==> src/rtl/mdio_pkg.sv <==
// Shared definitions for the MDIO PHY link monitor: FSM encoding, PHY register map,
// soft-reset word, speed codes and the vendor status decode.
package mdio_pkg;

    typedef enum logic [3:0] {
        S_IDLE,
        S_RST_ISSUE,
        S_RST_WAIT,
        S_HOLD,
        S_BMSR_ISSUE,
        S_BMSR_WAIT,
        S_STAT_ISSUE,
        S_STAT_WAIT,
        S_UPDATE
    } state_t;

    localparam logic [4:0]  BMCR_ADDR     = 5'h00;
    localparam logic [4:0]  BMSR_ADDR     = 5'h01;
    localparam logic [15:0] SOFT_RST_WORD = 16'h9140;

    localparam logic [1:0] SPD_10    = 2'b00;
    localparam logic [1:0] SPD_100   = 2'b01;
    localparam logic [1:0] SPD_1000  = 2'b10;
    localparam logic [1:0] SPD_UNRES = 2'b11;

    typedef struct packed {
        logic       link_up;
        logic [1:0] speed;
        logic       full_duplex;
    } link_t;

    // Bit 11 flags a resolved link; speed and duplex are meaningless until then.
    function automatic link_t decode_status(input logic [15:0] stat);
        link_t l;
        if (stat[11]) l = '{1'b1, stat[15:14], stat[13]};
        else          l = '{1'b0, SPD_UNRES, 1'b0};
        return l;
    endfunction

endpackage

==> src/rtl/mdio_tmr.sv <==
// Loadable down-counter that stops at zero; expired is high while the count is zero.
module mdio_tmr #(
    parameter int W = 32
) (
    input  logic         clk,
    input  logic         rst,
    input  logic         load,
    input  logic [W-1:0] load_val,
    output logic         expired
);

    logic [W-1:0] cnt;

    // NOTE: sequential state uses non-blocking assignment so every flop samples pre-edge values.
    always_ff @(posedge clk) begin
        if (rst)              cnt <= '0;
        else if (load)        cnt <= load_val;
        else if (cnt != '0)   cnt <= cnt - W'(1);
    end

    assign expired = (cnt == '0);

endmodule

==> src/rtl/mdio_link_mon.sv <==
// Periodically polls a PHY over an MDIO driver (BMSR, then vendor status) and
// resolves link/speed/duplex; also serves soft-reset requests between polls.
module mdio_link_mon
    import mdio_pkg::*;
#(
    parameter logic [31:0] POLL_CYCLES     = 32'd1_000_000,
    parameter logic [15:0] TIMEOUT_CYCLES  = 16'd4096,
    parameter logic [31:0] RST_HOLD_CYCLES = 32'd50_000,
    parameter logic [4:0]  STAT_REG        = 5'h11
) (
    input  logic        clk,
    input  logic        rst,
    input  logic        soft_rst_req,
    output logic        op_exec,
    output logic        op_rh_wl,
    output logic [4:0]  op_addr,
    output logic [15:0] op_wr_data,
    input  logic        op_done,
    input  logic [15:0] op_rd_data,
    input  logic        op_rd_ack,
    output logic        link_up,
    output logic [1:0]  speed_mode,
    output logic        full_duplex,
    output logic        status_valid,
    output logic        link_change,
    output logic        err_timeout,
    output logic        busy
);

    localparam logic [31:0] POLL_LOAD = POLL_CYCLES - 32'd1;
    localparam logic [31:0] TMO_LOAD  = 32'(TIMEOUT_CYCLES) - 32'd1;
    localparam logic [31:0] HOLD_LOAD = RST_HOLD_CYCLES - 32'd1;

    state_t      state;
    logic        rst_pend;
    logic [15:0] stat_q;
    logic        tmr_load;
    logic [31:0] tmr_val;
    logic        tmr_exp;
    link_t       nxt;

    wire rst_go   = rst_pend | soft_rst_req;
    wire done_ok  = op_done & ~op_rd_ack;
    wire done_nak = op_done &  op_rd_ack;

    assign nxt  = decode_status(stat_q);
    assign busy = (state != S_IDLE);

    // One timer serves poll interval, transaction timeout and reset hold-off; it is
    // reloaded on the edge that enters the phase it times.
    // NOTE: defaults first so every path assigns tmr_load/tmr_val and no latch is inferred.
    always_comb begin
        tmr_load = 1'b0;
        tmr_val  = TMO_LOAD;
        unique case (state)
            S_IDLE:     tmr_load = rst_go | tmr_exp;
            S_HOLD:     tmr_load = tmr_exp;
            S_RST_WAIT: begin
                tmr_load = op_done | tmr_exp;
                tmr_val  = HOLD_LOAD;
            end
            S_BMSR_WAIT: begin
                if (done_ok) begin
                    tmr_load = op_rd_data[2];
                end else begin
                    tmr_load = done_nak | tmr_exp;
                    tmr_val  = POLL_LOAD;
                end
            end
            S_STAT_WAIT: begin
                if (!done_ok) begin
                    tmr_load = done_nak | tmr_exp;
                    tmr_val  = POLL_LOAD;
                end
            end
            S_UPDATE: begin
                tmr_load = 1'b1;
                tmr_val  = POLL_LOAD;
            end
            default: ;
        endcase
    end

    mdio_tmr #(.W(32)) u_tmr (
        .clk      (clk),
        .rst      (rst),
        .load     (tmr_load),
        .load_val (tmr_val),
        .expired  (tmr_exp)
    );

    always_ff @(posedge clk) begin
        if (rst) begin
            state        <= S_IDLE;
            rst_pend     <= 1'b0;
            stat_q       <= '0;
            op_exec      <= 1'b0;
            op_rh_wl     <= 1'b0;
            op_addr      <= '0;
            op_wr_data   <= '0;
            link_up      <= 1'b0;
            speed_mode   <= SPD_UNRES;
            full_duplex  <= 1'b0;
            status_valid <= 1'b0;
            link_change  <= 1'b0;
            err_timeout  <= 1'b0;
        end else begin
            op_exec     <= 1'b0;
            link_change <= 1'b0;
            err_timeout <= 1'b0;
            if (soft_rst_req) rst_pend <= 1'b1;

            unique case (state)
                S_IDLE: begin
                    if (rst_go) begin
                        state        <= S_RST_ISSUE;
                        rst_pend     <= 1'b0;
                        status_valid <= 1'b0;
                        op_exec      <= 1'b1;
                        op_rh_wl     <= 1'b0;
                        op_addr      <= BMCR_ADDR;
                        op_wr_data   <= SOFT_RST_WORD;
                    end else if (tmr_exp) begin
                        state      <= S_BMSR_ISSUE;
                        op_exec    <= 1'b1;
                        op_rh_wl   <= 1'b1;
                        op_addr    <= BMSR_ADDR;
                        op_wr_data <= '0;
                    end
                end
                S_RST_ISSUE:  state <= S_RST_WAIT;
                S_BMSR_ISSUE: state <= S_BMSR_WAIT;
                S_STAT_ISSUE: state <= S_STAT_WAIT;
                S_RST_WAIT: begin
                    if (op_done) begin
                        state <= S_HOLD;
                    end else if (tmr_exp) begin
                        state       <= S_HOLD;
                        err_timeout <= 1'b1;
                    end
                end
                S_HOLD: begin
                    if (tmr_exp) begin
                        state      <= S_BMSR_ISSUE;
                        op_exec    <= 1'b1;
                        op_rh_wl   <= 1'b1;
                        op_addr    <= BMSR_ADDR;
                        op_wr_data <= '0;
                    end
                end
                S_BMSR_WAIT: begin
                    if (done_ok) begin
                        if (op_rd_data[2]) begin
                            state    <= S_STAT_ISSUE;
                            op_exec  <= 1'b1;
                            op_rh_wl <= 1'b1;
                            op_addr  <= STAT_REG;
                        end else begin
                            // Link down in BMSR: feed UPDATE an unresolved status word.
                            stat_q <= '0;
                            state  <= S_UPDATE;
                        end
                    end else if (done_nak) begin
                        status_valid <= 1'b0;
                        state        <= S_IDLE;
                    end else if (tmr_exp) begin
                        err_timeout  <= 1'b1;
                        status_valid <= 1'b0;
                        state        <= S_IDLE;
                    end
                end
                S_STAT_WAIT: begin
                    if (done_ok) begin
                        stat_q <= op_rd_data;
                        state  <= S_UPDATE;
                    end else if (done_nak) begin
                        status_valid <= 1'b0;
                        state        <= S_IDLE;
                    end else if (tmr_exp) begin
                        err_timeout  <= 1'b1;
                        status_valid <= 1'b0;
                        state        <= S_IDLE;
                    end
                end
                S_UPDATE: begin
                    link_up      <= nxt.link_up;
                    speed_mode   <= nxt.speed;
                    full_duplex  <= nxt.full_duplex;
                    status_valid <= 1'b1;
                    link_change  <= (nxt.link_up != link_up) || (nxt.speed != speed_mode)
                                    || (nxt.full_duplex != full_duplex);
                    state        <= S_IDLE;
                end
                default: state <= S_IDLE;
            endcase
        end
    end

endmodule

==> config.mk <==
export PLATFORM = asap7
export DESIGN_NAME = mdio_link_mon
export DESIGN_NICKNAME = d
export VERILOG_FILES = /design/src/rtl/mdio_pkg.sv /design/src/rtl/mdio_tmr.sv /design/src/rtl/mdio_link_mon.sv
export SDC_FILE = /design/constraint.sdc
export NUM_CORES = 1
export LEC_CHECK = 0
export BUFFER_PORTS_ARGS = -buffer_cell BUFx4_ASAP7_75t_R
export CORE_MARGIN = 1
export CORE_UTILIZATION = 50
export CORNER = WC
export DETAILED_ROUTE_END_ITERATION = 12
export PLACE_DENSITY = 0.72
export SKIP_LAST_GASP = 1
export SLEW_MARGIN = 30
export SYNTH_ARGS = -nofsm -noshare
export SYNTH_HDL_FRONTEND = slang
export SYNTH_SLANG_ARGS = --single-unit
export TNS_END_PERCENT = 20
==> constraint.sdc <==
# times in ps, capacitances in fF
create_clock -name clk -period 605 [get_ports clk]
set_clock_uncertainty 15 [all_clocks]
set_input_delay 0 -clock clk [delete_from_list [all_inputs] [get_ports clk]]
set_output_delay 0 -clock clk [all_outputs]
set_load 0.5 [all_outputs]
==> summary.md, run 1 <==
| Metric | Value |
|---|---|
| Status | completed |
| Global-route wire length before repair | 1480 um |
| Clock sink count | 71 |
| Gr usage total | 0.0753 |
| Chip width | 12.2 um |
| Synth area leader | DFFHQNx1 |
| Setup_tns | 0 ps |
| CP required | 666 ps |
| Total number of yosys warnings | 1 |
| Most common cell in the netlist | DFFHQNx1 |
| DP HPWL | 614 um |
| CP peak stage delay | between 100 and 150 ps |
| Most frequent cells after synthesis | DFFHQNx1 (71), INVx1 (50), NOR2x1 (28), OA21x2 (28), AND3x1 (27) |
| Combinational share of power | 0.268 |
| Cell family with most CP delay | simple AND/OR/NAND/NOR gates |
| Synth top area cells | DFFHQNx1 (40%), XNOR2x2 (7.1%), OA21x2 (5.5%), NOR2x1 (4.7%), AND3x1 (4.6%) |
| CP Capture Type | register |
| Yosys top cell area share | 0.400 |
| Final setup fails | 0 |
| Ports | 52 |
| RSZ-0062 raised after global routing | false |
| Worst setup startpoint | u_tmr.cnt[1]$_SDFFE_PP0P_ |
| Synthesized instance count | 384 |
| Post-Place Setup Slack | 60.3 ps |
| R2R depth | 6 |
| Pleak | 873 nW |
| Max-cap viol count | 0 |
| Initial core utilization | 0.513 |
| Crit. path cell count | 6 |
| Pwr dens | 4680 mW/mm^2 |
| Post-synthesis cell area | 51.7 um^2 |
| Port-buffer cells | 40 |
| Drt drc | 0 |
| H-tree depth | 3 |
| FF-to-FF End | u_tmr.cnt[24]$_SDFFE_PP0P_ |
| End of the critical path | u_tmr.cnt[24]$_SDFFE_PP0P_ |
| Wirelength, routed | 884 um |
| Latest clock arrival within the worst-skew pair | slightly below 100 ps |
| Fin nets | 487 |
| CP Data Arrival Time | 615 ps |
| Via count of the routed design | roughly 3600 |
| Area Growth Syn to Fin | 19.4% |
| Final hold viol count | 0 |
| Most used cell, CP | AND5x1 |
| Mean Syn Cell Area | 0.135 um^2 |
| Routed M2 length | 335 um |
| Ratio of cells with drive above 1 in the final layout | 0.429 |
| Switch share | 0.280 |
| FF-to-FF Start | u_tmr.cnt[1]$_SDFFE_PP0P_ |
| Fin. max-slew vios | 0 |
| Synth cell types | 39 |
| CTS tree | built |
| Worst-path cell chain | AND5x2, AND5x1, AND5x1, AND4x1, XNOR2x2, AND2x2 |
| Antenna cells | 0 |
| Final Critical Period | 555 ps |
| Pin count of the biggest net entering global routing | 19 |
| Congestion Overflow GR | 0 |
| Vias in the first global route | 3387 |
| Row Count | 37 |
| Die Area | between 100 and 150 um^2 |
| WL M3 | 458 um |
| Root buffer cell | BUFx2 |
| TritonCTS Buffers | 9 |
| Peak VDD IR | 2.11 mV |
| Tcrit/Tclk final | 0.917 |
| M4 routed WL | 61 um |
| Synthesized flop and latch total | 71 |
| Relative slew slack | 0.352 |
| Sequential Power Share | 0.453 |
| Flop2flop setup slack | 50 ps |
| Hold Crit Class | input port to register |
| Core ar. | 101 um^2 |
| Clock share of power | 0.279 |
| Syn nets | roughly 410 |
| Register area share after synthesis | 0.400 |
| Clock Path Buffers | 2 |
| Antenna viol nets, final | 0 |
| Internal Power | 207 uW |
| Slowest stage cell, crit path | DFFHQNx1 |
| Setup Buffers After CTS | 0 |
| Routed WL per cell | 1.62 um |
| Avg Vias per Cell | 6.57 |
| CP bufs+invs | 0 |
| Critical path class | register to register |
| Chip height | 12.2 um |
| Psw | approximately 81 uW |
| Final WS setup | 50.4 ps |
| Post-synth ARST share | 0 |
| First drt pass iteration count | 4 |
| Crit path max fanout | 11 |
| F_max | 1800 MHz |
| Placer Congestion | roughly 0.55 |
| CP startpoint kind | register |
| Clock slew at reported path FFs | 55 ps |
| Worst-margin pin slew | 207 ps |
| Main synth FF type | DFFHQNx1 |
| Iter 0 DRT Violations | 75 |
-- state kept, by name (all words and copies together) (netlist names) --
signal,flops
u_tmr.cnt,32
op_wr_data,16
op_addr,5
stat_q,4
state,4
speed_mode,2
err_timeout,1
full_duplex,1
link_change,1
link_up,1
op_exec,1
op_rh_wl,1
rst_pend,1
status_valid,1
-- cell usage in the layout, fill, tap and decap left out, drive strengths merged --
| cell type | instances |
|---|---|
| OAI21 | 6 |
| XNOR2 | 24 |
| NAND3 | 3 |
| OA211 | 9 |
| DFFHQN | 71 |
| AOI211 | 2 |
| AND3 | 29 |
| OR2 | 2 |
| BUF | 103 |
| AND2 | 22 |
| OR4 | 3 |
| AO31 | 1 |
| XOR2 | 1 |
| AO22 | 1 |
| OR3 | 12 |
| NAND2 | 14 |
| AOI21 | 11 |
| AND4 | 22 |
| AO221 | 1 |
| OA21 | 28 |
| INV | 52 |
| AO21 | 14 |
| NOR2 | 28 |
| AO211 | 1 |
| AND5 | 7 |
| AO32 | 3 |
| OA31 | 1 |
-- worst min-delay path, cell delays in order --
cell and delay, ps:
BUFx2 19, BUFx2 24, BUFx4 38, NOR2x1 17, OA211x2 48
-- cell type report --
type	count	area, um^2
fill	495	39.1
multi-input combinational	245	27.1
inverter	50	2.19
clock inverter	2	0.175
sequential	71	20.7
tap	74	2.16
clock buffer	14	1.74
timing repair buffer	89	7.71
-- power by group through the flow --
| stage | Sequential (mW) | Combinational [mW] | Clock, mW |
|---|---|---|---|
| floorplan | 0.134 | 0.0664 | 0 |
| global placement | 0.135 | 0.0747 | 0 |
| detailed placement | 0.135 | 0.0749 | 0 |
| CTS | 0.131 | 0.0773 | 0.0816 |
| global route | 0.131 | 0.0811 | 0.0860 |
| finish | 0.131 | 0.0775 | 0.0806 |
-- per-layer routing --
| layer | vias to the layer above | GRT usage | share of wire |
|---|---|---|---|
| M3 | 161 | 0.154 | 0.52 |
| M2 | 1916 | 0.165 | 0.38 |
| M5 | 0 | 0.0229 | 0.032 |
| M4 | 40 | 0.0259 | 0.069 |
| M1 | 1465 | - | - |
| M6 | 0 | 0 | 0 |
| M7 | - | 0 | 0 |
-- worst min path at each step --
| stage | cells past startpoint | end | from |
|---|---|---|---|
| 2_1_floorplan | 3 | stat_q[11]$_SDFFE_PP0P_ | op_rd_data[11] |
| 3_3_place_gp | 2 | op_rh_wl$_SDFFE_PP0P_ | rst |
| 3_5_place_dp | 2 | op_addr[0]$_SDFFE_PP0P_ | rst |
| 4_1_cts | 5 | err_timeout$_SDFF_PP0_ | rst |
| 5_1_grt | 5 | err_timeout$_SDFF_PP0_ | rst |
| 6_report | 5 | err_timeout$_SDFF_PP0_ | rst |
-- per-stage QoR --
stage               power, mW  instance area (um^2)  utilization  hold slack, ps  std cells
floorplan               0.200                  51.7            -            11.1        384
global placement        0.210                  57.6        0.571            44.1        498
detailed placement      0.210                  57.6        0.571            43.8        498
CTS                     0.290                  61.7        0.612           0.857        545
global route            0.298                  61.7        0.612           0.908        545
finish                  0.289                  61.7        0.612            7.83        545
-- what timing repair did --
item / in CTS / in global routing
hold buffers: 31 / 0
hold endpoints to repair: 29 / 0
gates resized for setup: 0 / 0
-- cell families after synthesis --
| group | count (synthesis) | synth area share |
|---|---|---|
| AO/OA/AOI/OAI | 78 | 0.170 |
| XOR/XNOR | 25 | 0.0778 |
| buffers and inverters | 68 | 0.0761 |
| flip-flops | 71 | 0.400 |
| AND/OR/NAND/NOR | 142 | 0.276 |
No activity file was read; power rests on OpenSTA's default activity.
==> run 2, diff against run 1 <==
- CELL_PAD_IN_SITES_DETAIL_PLACEMENT: not set -> 0
- CELL_PAD_IN_SITES_GLOBAL_PLACEMENT: not set -> 1
- CORE_UTILIZATION: 50 -> 46
- GPL_ROUTABILITY_DRIVEN: not set -> 0
- PLACE_DENSITY: 0.72 -> not set
- PLACE_DENSITY_LB_ADDON: not set -> 0.1
==> summary.md, run 2 (synthesis results as in run 1) <==
| Metric | Value |
|---|---|
| Pin count of the biggest net entering global routing | 19 |
| CP peak stage delay | 112 ps |
| First drt pass iteration count | 3 |
| Most used cell, CP | AND5x1 |
| Max-cap viol count | 0 |
| Ratio of cells with drive above 1 in the final layout | 0.430 |
| Initial core utilization | 0.479 |
| Cts repair resizes | 0 |
| Chip height | ~13 um |
| CP Data Arrival Time | 622 ps |
| Latest clock arrival within the worst-skew pair | 100 ps |
| Area Growth Syn to Fin | 19.6% |
| Port-buffer cells | 40 |
| Gr usage total | 0.0722 |
| Core ar. | 108 um^2 |
| Fin. max-slew vios | 0 |
| Switch share | 0.284 |
| Worst-path cell chain | AND5x2, AND5x1, AND5x1, AND4x1, XNOR2x2, AND2x2 |
| Tcrit/Tclk final | 0.920 |
| RSZ-0062 raised after global routing | false |
| Commonest non-fill, non-tap cells in the layout | DFFHQNx1 (71), BUFx2 (55), INVx1 (50) |
| Sequential Power Share | 0.459 |
| Psw | 80.6 uW |
| Combinational share of power | 0.274 |
| Global-route wire length before repair | between 1000 and 1500 um |
| Internal Power | 203 uW |
| Avg Vias per Cell | approximately 6.5 |
| Final setup fails | 0 |
| Chip width | approximately 13 um |
| Critical path class | register to register |
| Routed WL per cell | about 1.7 um |
| Clock slew at reported path FFs | 56 ps |
| Antenna viol nets, final | 0 |
| TritonCTS Buffers | 9 |
| Congestion Overflow GR | 0 |
| Setup_tns | 0 ps |
| Peak VDD IR | 3.19 mV |
| Clock sink count | 71 |
| DP HPWL | 642 um |
| Drt drc | 0 |
| Row Count | 38 |
| Cell family with most CP delay | simple AND/OR/NAND/NOR gates |
| Relative slew slack | 0.330 |
| Number of fill cells | 573 |
| Iter 0 DRT Violations | 82 |
| Clock share of power | 0.267 |
| Fin nets | 488 |
| CP startpoint kind | register |
| Clock Path Buffers | 2 |
| Register name with the most flops | u_tmr.cnt |
| Antenna cells | 0 |
| CP bufs+invs | 0 |
| Hold Crit Class | input port to register |
| Setup Buffers After CTS | 0 |
| Status | completed |
| Die Area | 159 um^2 |
| F_max | 1800 MHz |
| Final Critical Period | 557 ps |
| Worst-margin pin slew | approximately 210 ps |
| Top Registers | u_tmr.cnt (32), op_wr_data (16), op_addr (5) |
| CTS tree | built |
| Max reg flops | 32 |
| Wirelength, routed | between 900 and 1000 um |
| CP required | ~670 ps |
| Root buffer cell | BUFx2 |
| Slowest stage cell, crit path | DFFHQNx1 |
| Ports | 52 |
| CP Capture Type | register |
| Via count of the routed design | 3557 |
| Pwr dens | approximately 4600 mW/mm^2 |
| Vias in the first global route | ~3300 |
| Pleak | 870 nW |
| Final hold viol count | 0 |
| Most common cell after layout, fill and taps aside | DFFHQNx1 |
| Pwr Total | approximately 280 uW |
| Crit path max fanout | 11 |
| H-tree depth | 3 |
| Hold buffer count at CTS | 31 |
## run 2: metrics by stage
step	worst slack, ps	cells	cell area (um^2)	hold slack, ps	util
after floorplan	95.0	384	51.7	11.1	-
after detailed placement	60.1	498	57.4	46.9	0.532
after global routing	26.0	548	61.8	3.54	0.572
final	48.3	548	61.8	10.9	0.572
after global placement	62.8	498	57.4	46.1	0.532
after CTS	48.7	545	61.5	0.0463	0.569
## run 2: area by class of cell
cell class | instances | area [um^2] | area share
repair buffers | 90 | 7.90 | 0.128
inverters | 50 | 2.19 | 0.0354
multi-input cells | 245 | 27.1 | 0.438
clock buffers | 14 | 1.59 | 0.0257
well taps | 76 | 2.22 | 0.0358
flip-flops and latches | 71 | 20.7 | 0.335
clock inverters | 2 | 0.190 | 0.00306
## run 2: power groups by stage
stage,sequential (mW),combinational [mW],clock (mW)
detailed placement,0.135,0.0751,0
CTS,0.131,0.0776,0.0769
global route,0.131,0.0816,0.0813
finish,0.131,0.0779,0.0758
global placement,0.135,0.0749,0
floorplan,0.134,0.0664,0
## run 2: metal layers
metal	wire length, um	vias up	GRT usage
M1	-	1468	-
M7	0	-	0
M2	372	1898	0.157
M4	58	39	0.0321
M5	33	0	0.0252
M6	0	0	0
M3	446	152	0.140
## run 2: final timing paths
kind / slack (ps) / from / to / depth (start not counted)
worst min-delay path: 11 / soft_rst_req / rst_pend$_SDFF_PP0_ / 6
worst max-delay path: 48 / u_tmr.cnt[1]$_SDFFE_PP0P_ / u_tmr.cnt[24]$_SDFFE_PP0P_ / 6
worst max register to register: 48 / u_tmr.cnt[1]$_SDFFE_PP0P_ / u_tmr.cnt[24]$_SDFFE_PP0P_ / 6
worst min register to register: 61 / op_wr_data[12]$_SDFFE_PP0P_ / op_wr_data[12]$_SDFFE_PP0P_ / 1
## run 2: worst register-to-register path: stages (launching register included)
cell	delay, ps
DFFHQNx1	112
AND5x2	82
AND5x1	73
AND5x1	109
AND4x1	75
XNOR2x2	43
AND2x2	28
==> run 3, diff against run 2 <==
- ABC_AREA: not set -> 1
==> summary.md, run 3 <==
| Metric | Value |
|---|---|
| Register name with the most flops | u_tmr.cnt |
| Commonest non-fill, non-tap cells in the layout | INVx1 (74), DFFHQNx1 (71), NOR2x1 (57) |
| Layout Utilization | 0.552 |
| Final WS setup | 60.8 ps |
| Peak VDD IR | 3.52 mV |
| Critical path class | register to register |
| XOR/XNOR Fraction of Synth Area | 0.0412 |
| Die Area | about 170 um^2 |
| Synthesized instance count | 450 |
| Worst-margin pin slew | 200 ps |
| Area Growth Syn to Fin | 18.6% |
| Congestion Overflow GR | 0 |
| Synth cell types | 26 |
| Largest family of logic cells by synthesized area | simple AND/OR/NAND/NOR gates |
| Tcrit/Tclk final | 0.899 |
| Setup_tns | 0 ps |
| DP HPWL | 745 um |
| Iter 0 DRT Violations | 41 |
| Chip width | 12.9 um |
| Pwr dens | about 6900 mW/mm^2 |
| F_max | 1840 MHz |
| CP Capture Type | register |
| Row Count | 40 |
| Relative slew slack | 0.374 |
| Clock sink count | a little over 70 |
| Core ar. | between 100 and 150 um^2 |
| Most common cell after layout, fill and taps aside | INVx1 |
| M4 Use GR | 0.0233 |
| Antenna cells | 0 |
| Most frequent cells after synthesis | INVx1 (74), DFFHQNx1 (71), NOR2x1 (57), NAND2x1 (35) |
| Total number of yosys warnings | 1 |
| Latest clock arrival within the worst-skew pair | 92 ps |
| Via count of the routed design | 3723 |
| H-tree depth | 3 |
| GR Util M2 | 0.164 |
| Final hold viol count | 0 |
| Hold Slack | 2.93 ps |
| Vias in the first global route | around 3600 |
| Routed WL per cell | 1.63 um |
| Post-synth ARST share | 0 |
| Pin count of the biggest net entering global routing | 28 |
| First drt pass iteration count | 3 |
| Mean Syn Cell Area | roughly 0.12 um^2 |
| CP Data Arrival Time | 598 ps |
| Max-cap viol count | 0 |
| Synth top area cells | DFFHQNx1 (38%), NOR2x1 (9.1%), INVx1 (5.9%), NAND2x1 (5.6%), AND3x1 (4.8%) |
| Register area share after synthesis | 0.379 |
| Crit path max fanout | 8 |
| CTS tree | built |
| Most common cell in the netlist | INVx1 |
| Adder-cell share of the synthesized area | 0 |
| Fin nets | ~550 |
| Pleak | 883 nW |
| Top Registers | u_tmr.cnt (32), op_wr_data (16), op_addr (5) |
| Avg Vias per Cell | 6.10 |
| Hold Crit Class | input port to register |
| Synthesized flop and latch total | 71 |
| Cts repair resizes | 0 |
| Wirelength, routed | a little under 1000 um |
| Chip height | 12.9 um |
| Drt drc | 0 |
| Port-buffer cells | 40 |
| Final setup fails | 0 |
| Gr usage total | 0.0766 |
| Status | completed |
| CP startpoint kind | register |
| Yosys top cell area share | 0.379 |
| Fin. max-slew vios | 0 |
| Antenna viol nets, final | 0 |
| Ratio of cells with drive above 1 in the final layout | 0.325 |
| Clock slew at reported path FFs | 35 ps |
| RSZ-0062 raised after global routing | false |
| Syn nets | 471 |
| Global routing usage on M3 | 0.158 |
| Post-Place Setup Slack | 60.6 ps |
| Clock Path Buffers | 2 |
| Initial core utilization | 0.465 |
| Final Critical Period | 544 ps |
| Busiest grt layer | M2 |
| Compound-cell area share of the yosys netlist | 0.183 |
| Main synth FF type | DFFHQNx1 |
| Ports | 52 |
| Max reg flops | 32 |
| Synth area leader | DFFHQNx1 |
| Simple-gate portion of the synthesized area | 0.318 |
| Global-route wire length before repair | 1640 um |
| Root buffer cell | BUFx4 |
| Post-synthesis cell area | 54.6 um^2 |
| TritonCTS Buffers | 9 |
| Number of fill cells | 674 |
| CP required | about 660 ps |
-- run 3: cell types whose count changed after synthesis, sizes merged, moves of 7 or more --
cell	delta
AO21	+16
INV	+28
NOR2	+34
BUF	-7
XOR2	+9
AND4	-14
NAND2	+26
XNOR2	-20
OR3	-7
AND5	-7
-- run 3: worst max-delay path, cell delays in order (launching register included) --
cell and delay (ps):
DFFHQNx1 102, NAND2x2 36, NOR2x2 36, NAND2x2 46, NOR2x2 36, NAND2x2 45, OAI21x1 33, NOR2x2 43
NAND2x2 40, BUFx2 57, AOI211x1 25
-- run 3: layout make-up --
type / instances / area (um^2) / area share
clock inverter: 3 / 0.248 / 0.00383
tap: 80 / 2.33 / 0.0360
sequential: 71 / 20.7 / 0.320
multi-input combinational: 290 / 29.6 / 0.457
clock buffer: 13 / 1.75 / 0.0270
timing repair buffer: 75 / 6.63 / 0.103
inverter: 78 / 3.47 / 0.0536
-- run 3: path summary, 6_finish.rpt --
path                            slack [ps]                  startpoint                    endpoint  cells past startpoint
worst max-delay path                    61   u_tmr.cnt[1]$_SDFFE_PP0P_  u_tmr.cnt[31]$_SDFFE_PP0P_                     10
worst min-delay path                     3               op_rd_data[2]       state[3]$_SDFFE_PP0P_                      4
worst max register to register          61   u_tmr.cnt[1]$_SDFFE_PP0P_  u_tmr.cnt[31]$_SDFFE_PP0P_                     10
worst min register to register          66  op_wr_data[2]$_SDFFE_PP0P_  op_wr_data[2]$_SDFFE_PP0P_                      1
-- run 3: logic make-up after synthesis --
family | Yosys count
AOI/OAI and AO/OA | 94
xor gates and xnor gates | 14
buffers and inverters | 89
DFF | 71
and+or+nand+nor | 182
-- run 3: through the flow --
step | cell area (um^2) | total power [mW] | std cells
floorplan | 54.6 | 0.338 | 450
global placement | 61.3 | 0.368 | 574
detailed placement | 61.3 | 0.369 | 574
CTS | 64.7 | 0.453 | 610
global route | 64.7 | 0.467 | 610
finish | 64.7 | 0.450 | 610
-- run 3: timing repair --
item	in CTS	in global routing
hold buffers	20	0
endpoints found under the hold margin	23	0
setup buffers	0	0
-- run 3: routing by layer --
layer | wire, um | vias up
M1 | - | 1594
M4 | 66 | 30
M6 | 0 | 0
M3 | 489 | 139
M2 | 408 | 1960
M7 | 0 | -
M5 | 29 | 0
-- run 3: where the power goes --
group | internal (mW) | switching (mW)
Sequential | 0.140 | 0.0156
Clock | 0.0448 | 0.0392
Combinational | 0.0979 | 0.111
Total | 0.283 | 0.166
